**src/rtl/flit_arbiter.sv**
```systemverilog
// rtl/flit_arbiter.sv - round-robin packet-locked arbiter merging flit queue pop sides onto one registered link

package types;
    typedef logic [31:0] flit_t;
endpackage

module flit_arbiter #(
    parameter int NUM_PORTS = 4
) (
    input  logic                                 clk,
    input  logic                                 rst_n,
    input  types::flit_t [NUM_PORTS-1:0]         in_flit,
    input  logic [NUM_PORTS-1:0]                 in_valid,
    input  logic [NUM_PORTS-1:0]                 in_tail,
    output logic [NUM_PORTS-1:0]                 in_ready,
    output types::flit_t                         out_flit,
    output logic                                 out_tail,
    output logic                                 out_valid,
    input  logic                                 out_ready,
    output logic [$clog2(NUM_PORTS)-1:0]         out_port,
    output logic                                 locked
);

    localparam int PW = $clog2(NUM_PORTS);
    localparam logic [PW-1:0] LAST_PORT = PW'(NUM_PORTS - 1);

    typedef enum logic {
        IDLE   = 1'b0,
        LOCKED = 1'b1
    } state_t;

    state_t          state_q;
    state_t          state_d;
    logic [PW-1:0]   rr_ptr;
    logic [PW-1:0]   lock_port;
    logic [PW-1:0]   cand_port;
    logic [PW-1:0]   gnt_port;
    logic            cand_found;
    logic            gnt_valid;
    logic            gnt_tail;
    logic            load_ok;
    logic            in_xfer;
    int              scan_idx;

    // Scan upward from rr_ptr with explicit wrap so non-power-of-two port counts work.
    always_comb begin
        cand_found = 1'b0;
        cand_port  = '0;
        scan_idx   = 0;
        for (int k = 0; k < NUM_PORTS; k++) begin
            scan_idx = int'(rr_ptr) + k;
            if (scan_idx >= NUM_PORTS) begin
                scan_idx = scan_idx - NUM_PORTS;
            end
            if (!cand_found && in_valid[scan_idx[PW-1:0]]) begin
                cand_found = 1'b1;
                cand_port  = scan_idx[PW-1:0];
            end
        end
    end

    always_comb begin
        state_d   = state_q;
        gnt_port  = cand_port;
        gnt_valid = cand_found;
        if (state_q == LOCKED) begin
            // Mid-packet only the owning port may proceed; a gap on it is a bubble.
            gnt_port  = lock_port;
            gnt_valid = in_valid[lock_port];
        end
        load_ok  = !out_valid || out_ready;
        in_xfer  = rst_n && gnt_valid && load_ok;
        gnt_tail = in_tail[gnt_port];
        in_ready = '0;
        if (in_xfer) begin
            in_ready[gnt_port] = 1'b1;
            state_d = gnt_tail ? IDLE : LOCKED;
        end
    end

    always_ff @(posedge clk or negedge rst_n) begin
        if (!rst_n) begin
            state_q   <= IDLE;
            rr_ptr    <= '0;
            lock_port <= '0;
            out_valid <= 1'b0;
            out_flit  <= '0;
            out_tail  <= 1'b0;
            out_port  <= '0;
        end else begin
            state_q <= state_d;
            if (in_xfer) begin
                out_flit  <= in_flit[gnt_port];
                out_tail  <= gnt_tail;
                out_port  <= gnt_port;
                out_valid <= 1'b1;
                if (gnt_tail) begin
                    rr_ptr <= (gnt_port == LAST_PORT) ? '0 : gnt_port + PW'(1);
                end else begin
                    lock_port <= gnt_port;
                end
            end else if (out_valid && out_ready) begin
                out_valid <= 1'b0;
            end
        end
    end

    assign locked = (state_q == LOCKED);

endmodule

```
**config.mk**
```make
export PLATFORM = ihp-sg13g2
export DESIGN_NAME = flit_arbiter
export DESIGN_NICKNAME = d
export VERILOG_FILES = /design/src/rtl/flit_arbiter.sv
export SDC_FILE = /design/constraint.sdc
export NUM_CORES = 1
export LEC_CHECK = 0
export BUFFER_PORTS_ARGS = -buffer_cell sg13g2_buf_2
export CAP_MARGIN = 20
export CORE_MARGIN = 25
export CORE_UTILIZATION = 30
export CTS_CLUSTER_DIAMETER = 60
export DETAILED_ROUTE_END_ITERATION = 10
export PLACE_DENSITY = 0.67
export SYNTH_ARGS = -nofsm -noshare
export SYNTH_HDL_FRONTEND = slang
export SYNTH_SLANG_ARGS = --single-unit
```
**constraint.sdc**
```tcl
create_clock -name clk -period 1.8 [get_ports clk]
set_input_delay 0.36 -clock clk [delete_from_list [all_inputs] [get_ports clk]]
set_output_delay 0.36 -clock clk [all_outputs]
set_load 0.005 [all_outputs]
```
==> impl_metrics.env, run 1 <==
export IMPL_outcome="completed"
export IMPL_fmax_mhz=594
export IMPL_drive_gt1_frac=0.491
export IMPL_clockBufferDepth=2
export IMPL_criticalPathCategory="register to output pin"
export IMPL_setup_viol=0
export IMPL_post_place_cells=392
export IMPL_final_cells=411
export IMPL_cp_start_kind="register"
export IMPL_cp_arrival_ns=1.32
export IMPL_antenna_cells=0
export IMPL_clkTransAtPathRegs_ns=0.05
export IMPL_worstMarginPinSlew_ns=0.241
export IMPL_cts_tree="built"
export IMPL_pwr_share_comb=0.516
export IMPL_p_seq_frac=0.402
export IMPL_area_delta_synth_final_pct=39.7
export IMPL_period_needed_ns=1.68
export IMPL_r2r_slack_ns=0.21
export IMPL_cp_end_kind="output pin"
export IMPL_hpwl_um=12400
export IMPL_clk_latency_ns=0.23
export IMPL_drt_iter0_drc=134
export IMPL_die_width_um=176
export IMPL_fin_skew_ns=0.00772
export IMPL_worstHoldPathType="register to register"
export IMPL_wl_metal2_um=7110
export IMPL_h_tree_depth=3
export IMPL_critPathRequiredTime_ns=1.44
export IMPL_avgSynthCellArea_sq_um=24.8
export IMPL_portBuffers=179
export IMPL_final_util=0.426
export IMPL_die_area_sq_um=31100
export IMPL_maxSlewHeadroom=0.904
export IMPL_grt_pass1_wl_um=20200
export IMPL_fin_crit_sh=0.935
export IMPL_drv_fanout=0
export IMPL_cts_root_buf="buf_4"
export IMPL_hold_violations=0
export IMPL_fin_ws_ns=0.116
export IMPL_power_switching_w=0.00128
export IMPL_cap_viol_max_count=0
export IMPL_top_layer="Metal4"
export IMPL_p_int_w=0.00371
export IMPL_drt_pass1_iterations=4
export IMPL_pwr_share_clk=0.082
export IMPL_num_vias=2346
export IMPL_syn_nets=332
export IMPL_ant_nets=0
export IMPL_grt_overflow_total=0
export IMPL_synth_cell_type_count=26
export IMPL_vdd_drop_max_mv=11.0
export IMPL_swShare=0.257
export IMPL_cp_max_fo=5
export IMPL_total_power_w=0.00499
export IMPL_grt_max_degree=9
export IMPL_synthesis_area_sq_um=4780
export IMPL_wl_metal4_um=91
export IMPL_ys_warnings_count=1
export IMPL_metal3WireLength_um=6960
export IMPL_cts_buffers=9
export IMPL_gp_congestion=0.596
export IMPL_yosysSeqAreaShare=0.420
export IMPL_syn_inst=193
export IMPL_track_usage=0.0604
export IMPL_drc_errors=0
export IMPL_num_io_pins=180
export IMPL_tap_cells=0
export IMPL_post_place_ws_ns=0.0733
export IMPL_slew_viol_final=0
export IMPL_drt_total_wl_um=14200
export IMPL_power_leakage_nw=611
export IMPL_ys_ff_latch=41
export IMPL_dieHeight_um=176
export IMPL_timing_hold_ws_ns=0.290
export IMPL_wl_per_cell_um=34.4
export IMPL_antenna_found_initial=0
export IMPL_fp_row_count=33
export IMPL_coreArea_sq_um=15700
export IMPL_grt_pass1_vias=2651
export IMPL_via_per_inst=5.71
export IMPL_cts_sinks=41
export IMPL_fin_nets=545
export IMPL_powerDensity_nw_per_um2=747
export IMPL_initial_core_util=0.305
[cells in the mapped netlist]
cell type,number,area [sq um]
nor4_1,2,21.8
nor2_1,3,21.8
nand3b_1,2,25.4
or2_1,1,9.07
nand2_1,13,94.3
buf_4,2,29.0
a21o_1,2,25.4
mux2_1,36,653
a21oi_1,5,45.4
inv_1,6,32.7
mux4_1,34,1300
nand2b_1,4,36.3
a221oi_1,1,14.5
nand4_1,1,10.9
nand3_1,2,18.1
buf_8,4,94.3
buf_1,4,29.0
a22oi_1,1,10.8
o21ai_1,12,109
and4_1,1,14.5
and2_1,2,18.1
buf_2,6,54.4
buf_16,1,45.4
nor2b_1,4,36.3
nor3_1,3,27.2
dfrbpq_1,41,2010
[placed cells by master, fill, tap and decap left out, types with 2 or more instances in the layout]
cell      instances
a21oi_1           5
nand2b_1          4
nor2_1            3
buf_2           187
nor2b_1           4
nor4_1            2
mux2_1           36
mux4_1           34
nor3_1            3
and2_1            2
nand3_1           2
buf_4            14
nand2_1          13
a21o_1            2
nand3b_1          2
o21ai_1          12
buf_1            26
inv_1            13
dfrbpq_1         41
[what timing repair did]
| item | 4_1_cts | 5_1_grt |
|---|---|---|
| endpoints found under the setup margin | 0 | 3 |
| gates resized for setup | 0 | 2 |
| hold buffers | 0 | 0 |
| setup buffers | 0 | 3 |
[power groups by stage]
stage	Sequential (W)	Clock, W	Combinational [W]
after floorplan	0.00200	0	0.00190
after global placement	0.00202	0	0.00255
after detailed placement	0.00203	0	0.00258
after CTS	0.00202	0.000426	0.00259
after global routing	0.00205	0.000464	0.00276
final	0.00201	0.000411	0.00258
[worst max-delay path: stages, from the launching register on]
cell and delay, ns:
dfrbpq_1 0.21, buf_2 0.11, nor4_1 0.14, nand2b_1 0.10, a221oi_1 0.09, buf_4 0.11, buf_2 0.10, nor3_1 0.11
buf_2 0.12
[per-stage QoR]
stage	cell area (sq um)	TNS, ns
floorplan	4780	0
global placement	6480	0
detailed placement	6480	0
CTS	6650	0
global route	6680	-0.00908
finish	6680	0
[registers in the layout, indices dropped and copies added, names as in the netlist]
name / count
lock_port: 2
locked: 1
out_flit: 32
out_port: 2
out_tail: 1
out_valid: 1
rr_ptr: 2
[cell type report]
| type | instances | area, sq um |
|---|---|---|
| clock inverters | 7 | 38.1 |
| fillers | 951 | 9010 |
| multi-input cells | 129 | 2490 |
| flip-flops and latches | 41 | 2010 |
| repair buffers | 219 | 1980 |
| clock buffers | 9 | 131 |
| inverters | 6 | 32.7 |
[per-layer routing]
metal / global-route usage / vias up
Metal2: 0.138 / 1072
Metal3: 0.106 / 26
Metal1: - / 1248
Metal5: 0 / -
Metal4: 0 / 0
[path summary, 6_finish.rpt]
check,cells past startpoint,end,startpoint
worst min register to register,2,out_port[1],out_port[1]
min in group asynchronous,2,out_flit[11],rst_n
worst max register to register,10,out_flit[9],rr_ptr[1]
worst max-delay path,8,in_ready[3],rr_ptr[1]
max in group asynchronous,4,out_flit[25],rst_n
worst min-delay path,2,out_port[1],out_port[1]
[cell families after synthesis]
kind of cell | share of synthesized area
flops | 0.420
compound gates | 0.0429
mux | 0.408
simple gates | 0.0698
buf+inv | 0.0596
No activity file was read; power rests on OpenSTA's default activity.
==> run 2, diff against run 1 <==
--- a/config.mk
+++ b/config.mk
@@ -8,10 +8,10 @@
 export BUFFER_PORTS_ARGS = -buffer_cell sg13g2_buf_2
 export CAP_MARGIN = 20
 export CORE_MARGIN = 25
-export CORE_UTILIZATION = 30
+export CORE_UTILIZATION = 46
 export CTS_CLUSTER_DIAMETER = 60
 export DETAILED_ROUTE_END_ITERATION = 10
-export PLACE_DENSITY = 0.67
+export PLACE_DENSITY = 0.93
 export SYNTH_ARGS = -nofsm -noshare
 export SYNTH_HDL_FRONTEND = slang
 export SYNTH_SLANG_ARGS = --single-unit
==> run 2 against run 1 <==
Against the previous run:
- first-iteration DRC count is 19% higher
- die area decreased by 26%
- critical path depth unchanged
- wire length rose by 2.1%
- combinational power is essentially flat
- largest power group unchanged
==> impl_metrics.env, run 2 (synthesized netlist as in run 1, its figures left out) <==
export IMPL_drc_errors=0
export IMPL_worst_path_buf_inv=4
export IMPL_final_common_cell="buf_2"
export IMPL_clkTransAtPathRegs_ns=0.04
export IMPL_pwr_share_comb=0.515
export IMPL_clk_latency_ns=0.23
export IMPL_initial_core_util=0.480
export IMPL_powerDensity_nw_per_um2=758
export IMPL_grt_pass1_wl_um=20800
export IMPL_cp_slowest_cell="mux4_1"
export IMPL_clockBufferDepth=2
export IMPL_criticalPathCategory="register to register"
export IMPL_fin_area_sq_um=6610
export IMPL_cp_start_kind="register"
export IMPL_cp_max_fo=7
export IMPL_fin_nets=539
export IMPL_final_cells=405
export IMPL_hold_violations=0
export IMPL_cp_common_cell="buf_1"
export IMPL_swShare=0.268
export IMPL_final_util=0.664
export IMPL_outcome="completed"
export IMPL_drive_gt1_frac=0.501
export IMPL_portBuffers=179
export IMPL_power_switching_w=0.00134
export IMPL_r2r_slack_ns=0.15
export IMPL_setup_viol=0
export IMPL_via_per_inst=5.97
export IMPL_cts_sinks=41
export IMPL_fill_cells=473
export IMPL_track_usage=0.0834
export IMPL_dpl_cell_area_sq_um=6410
export IMPL_maxSlewHeadroom=0.904
export IMPL_slew_viol_final=0
export IMPL_grt_pass1_vias=2555
export IMPL_cts_buffers=9
export IMPL_coreArea_sq_um=9950
export IMPL_cap_viol_max_count=0
export IMPL_grt_max_degree=9
export IMPL_rsz0062_at_grt="false"
export IMPL_area_delta_synth_final_pct=38.3
export IMPL_worstHoldPathType="register to register"
export IMPL_p_int_w=0.00367
export IMPL_ant_nets=0
export IMPL_gp_congestion=0.642
export IMPL_cp_end_kind="register"
export IMPL_drt_total_wl_um=14400
export IMPL_die_area_sq_um=23100
export IMPL_critPathRequiredTime_ns=1.91
export IMPL_cts_tree="built"
export IMPL_mostFrequentLayoutCells="buf_2, dfrbpq_1, mux2_1"
export IMPL_tap_cells=0
export IMPL_post_place_cells=388
export IMPL_h_tree_depth=3
export IMPL_hpwl_um=12700
export IMPL_largest_reg_flops=32
export IMPL_setup_tns_ns=0
export IMPL_wl_per_cell_um=35.7
export IMPL_worstMarginPinSlew_ns=0.240
export IMPL_drv_fanout=0
export IMPL_die_width_um=152
export IMPL_power_leakage_nw=260
export IMPL_cts_root_buf="buf_4"
export IMPL_path_cells="buf_1 -> a21oi_1 -> a22oi_1 -> buf_4 -> buf_1 -> buf_2 -> mux4_1 -> mux2_1"
export IMPL_fin_crit_sh=0.916
export IMPL_antenna_found_initial=0
export IMPL_dieHeight_um=152
export IMPL_drt_iter0_drc=159
export IMPL_fp_row_count=26
export IMPL_fin_skew_ns=0.00630
export IMPL_timing_hold_ws_ns=0.303
export IMPL_cp_arrival_ns=1.75
export IMPL_antenna_cells=0
export IMPL_crit_family="buffers and inverters"
export IMPL_grt_overflow_total=0
export IMPL_pwr_share_clk=0.081
export IMPL_fmax_mhz=607
export IMPL_max_stage_delay_ns=0.28
export IMPL_vdd_drop_max_mv=6.85
export IMPL_top_register="out_flit"
export IMPL_drt_pass1_iterations=4
export IMPL_num_vias=2417
export IMPL_p_seq_frac=0.404
export IMPL_num_io_pins=180
export IMPL_period_needed_ns=1.65
run 2: what timing repair did:
action / CTS / global route
hold buffers: 0 / 0
endpoints found under the setup margin: 0 / 3
gates resized for setup: 0 / 7
setup buffers: 0 / 1
run 2: final timing paths:
| check | from | endpoint | depth (start not counted) |
|---|---|---|---|
| setup / recovery | locked | out_flit[31] | 8 |
| hold / removal | out_valid | out_valid | 2 |
| min in group asynchronous | rst_n | out_flit[19] | 1 |
| setup reg to reg | locked | out_flit[31] | 8 |
| hold reg to reg | out_valid | out_valid | 2 |
| max in group asynchronous | rst_n | out_flit[0] | 5 |
run 2: power by group through the flow:
stage / clock (W) / sequential (W) / combinational [W]
global route: 0.000463 / 0.00206 / 0.00275
floorplan: 0 / 0.00200 / 0.00190
detailed placement: 0 / 0.00204 / 0.00255
finish: 0.000406 / 0.00202 / 0.00258
global placement: 0 / 0.00202 / 0.00247
CTS: 0.000425 / 0.00203 / 0.00255
run 2: metal layers:
layer | vias up | track usage | wire length (um)
Metal3 | 62 | 0.129 | 6530
Metal1 | 1229 | - | -
Metal4 | 0 | 0 | 357
Metal5 | - | 0 | 0
Metal2 | 1126 | 0.215 | 7560
run 2: cell type report:
class | count | area [sq um] | share of cell area
clock buffer | 9 | 131 | 0.0198
clock inverter | 7 | 38.1 | 0.00576
inverter | 6 | 32.7 | 0.00494
multi-input combinational | 129 | 2510 | 0.379
sequential | 41 | 2010 | 0.304
timing repair buffer | 213 | 1900 | 0.287
run 2: metrics by stage:
step	total power (W)	setup slack [ns]
final	0.00501	0.151
after global routing	0.00528	0.00366
after CTS	0.00500	0.0406
after detailed placement	0.00459	0.0730
after global placement	0.00449	0.118
after floorplan	0.00390	0.348
run 2: worst min-delay path, stage by stage, from the launching register on:
cell      delay [ns]
dfrbpq_1        0.18
nand2b_1        0.05
nand2_1         0.04
==> run 3, diff against run 2 <==
--- a/config.mk
+++ b/config.mk
@@ -7,11 +7,14 @@
 export LEC_CHECK = 0
 export BUFFER_PORTS_ARGS = -buffer_cell sg13g2_buf_2
 export CAP_MARGIN = 20
+export CELL_PAD_IN_SITES_DETAIL_PLACEMENT = 0
+export CELL_PAD_IN_SITES_GLOBAL_PLACEMENT = 1
 export CORE_MARGIN = 25
-export CORE_UTILIZATION = 46
+export CORE_UTILIZATION = 36
 export CTS_CLUSTER_DIAMETER = 60
 export DETAILED_ROUTE_END_ITERATION = 10
 export PLACE_DENSITY = 0.93
+export REMOVE_ABC_BUFFERS = 1
 export SYNTH_ARGS = -nofsm -noshare
 export SYNTH_HDL_FRONTEND = slang
 export SYNTH_SLANG_ARGS = --single-unit
==> run 3 against run 2 <==
Against the previous run:
- worst setup slack got worse by 0.033 ns
- final area down 0.91%
- global-route usage decreased by 1.6 points
- critical endpoint is now in_ready[3]
- largest cell class unchanged
==> impl_metrics.env, run 3 (synthesized netlist as in run 1, its figures left out) <==
export IMPL_timing_rr_start="rr_ptr[1]"
export IMPL_grt_overflow_total=0
export IMPL_powerDensity_nw_per_um2=748
export IMPL_metal4_usage=0
export IMPL_fin_ws_ns=0.118
export IMPL_maxSlewHeadroom=0.905
export IMPL_wl_per_cell_um=34.8
export IMPL_clk_latency_ns=0.23
export IMPL_rr_endpoint="out_flit[23]"
export IMPL_cp_arrival_ns=1.32
export IMPL_worstHoldPathType="register to register"
export IMPL_power_leakage_nw=446
export IMPL_antenna_cells=0
export IMPL_fp_row_count=30
export IMPL_rsz0062_at_grt="true"
export IMPL_cts_setup_buffers=0
export IMPL_cts_root_buf="buf_4"
export IMPL_grt_max_degree=9
export IMPL_post_cts_resized=0
export IMPL_dpl_cell_area_sq_um=6380
export IMPL_drt_total_wl_um=13900
export IMPL_startpoint="rr_ptr[1]"
export IMPL_grt_pass1_vias=2481
export IMPL_outcome="completed"
export IMPL_die_area_sq_um=27300
export IMPL_drive_gt1_frac=0.496
export IMPL_tap_cells=0
export IMPL_critPathRequiredTime_ns=1.44
export IMPL_hpwl_um=12300
export IMPL_fin_area_sq_um=6550
export IMPL_slew_viol_final=0
export IMPL_via_per_inst=5.53
export IMPL_cts_buffers=9
export IMPL_h_tree_depth=3
export IMPL_area_delta_synth_final_pct=37.1
export IMPL_cap_viol_max_count=0
export IMPL_worstSetupEndpoint="in_ready[3]"
export IMPL_vdd_drop_max_mv=6.99
export IMPL_largest_reg_flops=32
export IMPL_hold_path_depth=2
export IMPL_cp_end_kind="output pin"
export IMPL_num_vias=2205
export IMPL_initial_core_util=0.368
export IMPL_fin_nets=533
export IMPL_busiest_layer="Metal2"
export IMPL_fill_cells=749
export IMPL_gp_congestion=0.591
export IMPL_drt_iter0_drc=93
export IMPL_clkTransAtPathRegs_ns=0.04
export IMPL_grt_pass1_wl_um=19100
export IMPL_criticalPathCategory="register to output pin"
export IMPL_cp_start_kind="register"
export IMPL_cts_sinks=41
export IMPL_final_common_cell="buf_2"
export IMPL_cts_hold_buf=0
export IMPL_clockBufferDepth=2
export IMPL_r2r_slack_ns=0.21
export IMPL_metal3_usage=0.107
export IMPL_cts_tree="built"
export IMPL_top_register="out_flit"
export IMPL_dieHeight_um=165
export IMPL_mostFrequentLayoutCells="buf_2, dfrbpq_1, mux2_1"
export IMPL_fin_crit_sh=0.934
export IMPL_fmax_mhz=595
export IMPL_total_power_w=0.00490
export IMPL_ant_nets=0
export IMPL_setup_viol=0
export IMPL_drt_pass1_iterations=4
export IMPL_coreArea_sq_um=13000
export IMPL_num_io_pins=180
export IMPL_use_metal2=0.170
export IMPL_worstMarginPinSlew_ns=0.239
export IMPL_antenna_found_initial=0
export IMPL_cp_max_fo=7
export IMPL_drc_errors=0
export IMPL_period_needed_ns=1.68
export IMPL_r2r_cells=8
export IMPL_timing_hold_ws_ns=0.294
export IMPL_fin_skew_ns=0.00465
export IMPL_drv_fanout=0
export IMPL_hold_violations=0
export IMPL_portBuffers=179
export IMPL_track_usage=0.0673
export IMPL_post_place_ws_ns=0.0357
export IMPL_die_width_um=165
-- run 3: cell count changes in the layout (fill, tap and decap cells not counted), moves of 2 or more --
cell    change
buf_1       -5
buf_2       -2
nor3_1      +2
nor3_2      -2
-- run 3: cell type report --
class | count | area [sq um] | share of cell area
Clock buffer | 9 | 131 | 0.0199
Clock inverter | 7 | 38.1 | 0.00581
Inverter | 6 | 32.7 | 0.00498
Multi-Input combinational cell | 129 | 2490 | 0.380
Sequential cell | 41 | 2010 | 0.306
Timing Repair Buffer | 207 | 1860 | 0.283
-- run 3: worst min-delay path by stage --
stage | from | endpoint | slack [ns]
2_1_floorplan | out_port[0] | out_port[0] | 0.27
6_report | out_port[0] | out_port[0] | 0.29
3_3_place_gp | out_port[1] | out_port[1] | 0.27
3_5_place_dp | out_port[0] | out_port[0] | 0.28
5_1_grt | out_port[0] | out_port[0] | 0.31
4_1_cts | out_port[0] | out_port[0] | 0.29
-- run 3: metrics by stage --
step / TNS (ns) / instances / utilization
detailed placement: 0 / 383 / 0.491
global route: -0.0578 / 399 / 0.504
finish: 0 / 399 / 0.504
CTS: 0 / 399 / 0.503
floorplan: -69.70 / 176 / -
global placement: 0 / 383 / 0.491
-- run 3: power breakdown --
group | total (W) | switching (W) | internal [W]
combinational | 0.00249 | 0.000892 | 0.00160
clock | 0.000400 | 0.000205 | 0.000195
sequential | 0.00201 | 0.000160 | 0.00185
total | 0.00490 | 0.00126 | 0.00364
-- run 3: critical path: stages, from the launching register on --
cell and delay [ns]:
dfrbpq_1 0.24, nand2b_1 0.10, a21o_1 0.11, nand3b_1 0.09, a22oi_1 0.17, inv_1 0.14
nor3_1 0.13, buf_2 0.12
-- run 3: per-layer routing --
layer,part of all wire,up-vias,routed length [um]
Metal4,0.0089,0,123
Metal1,-,1215,-
Metal2,0.56,957,7740
Metal5,0,-,0
Metal3,0.43,33,6010
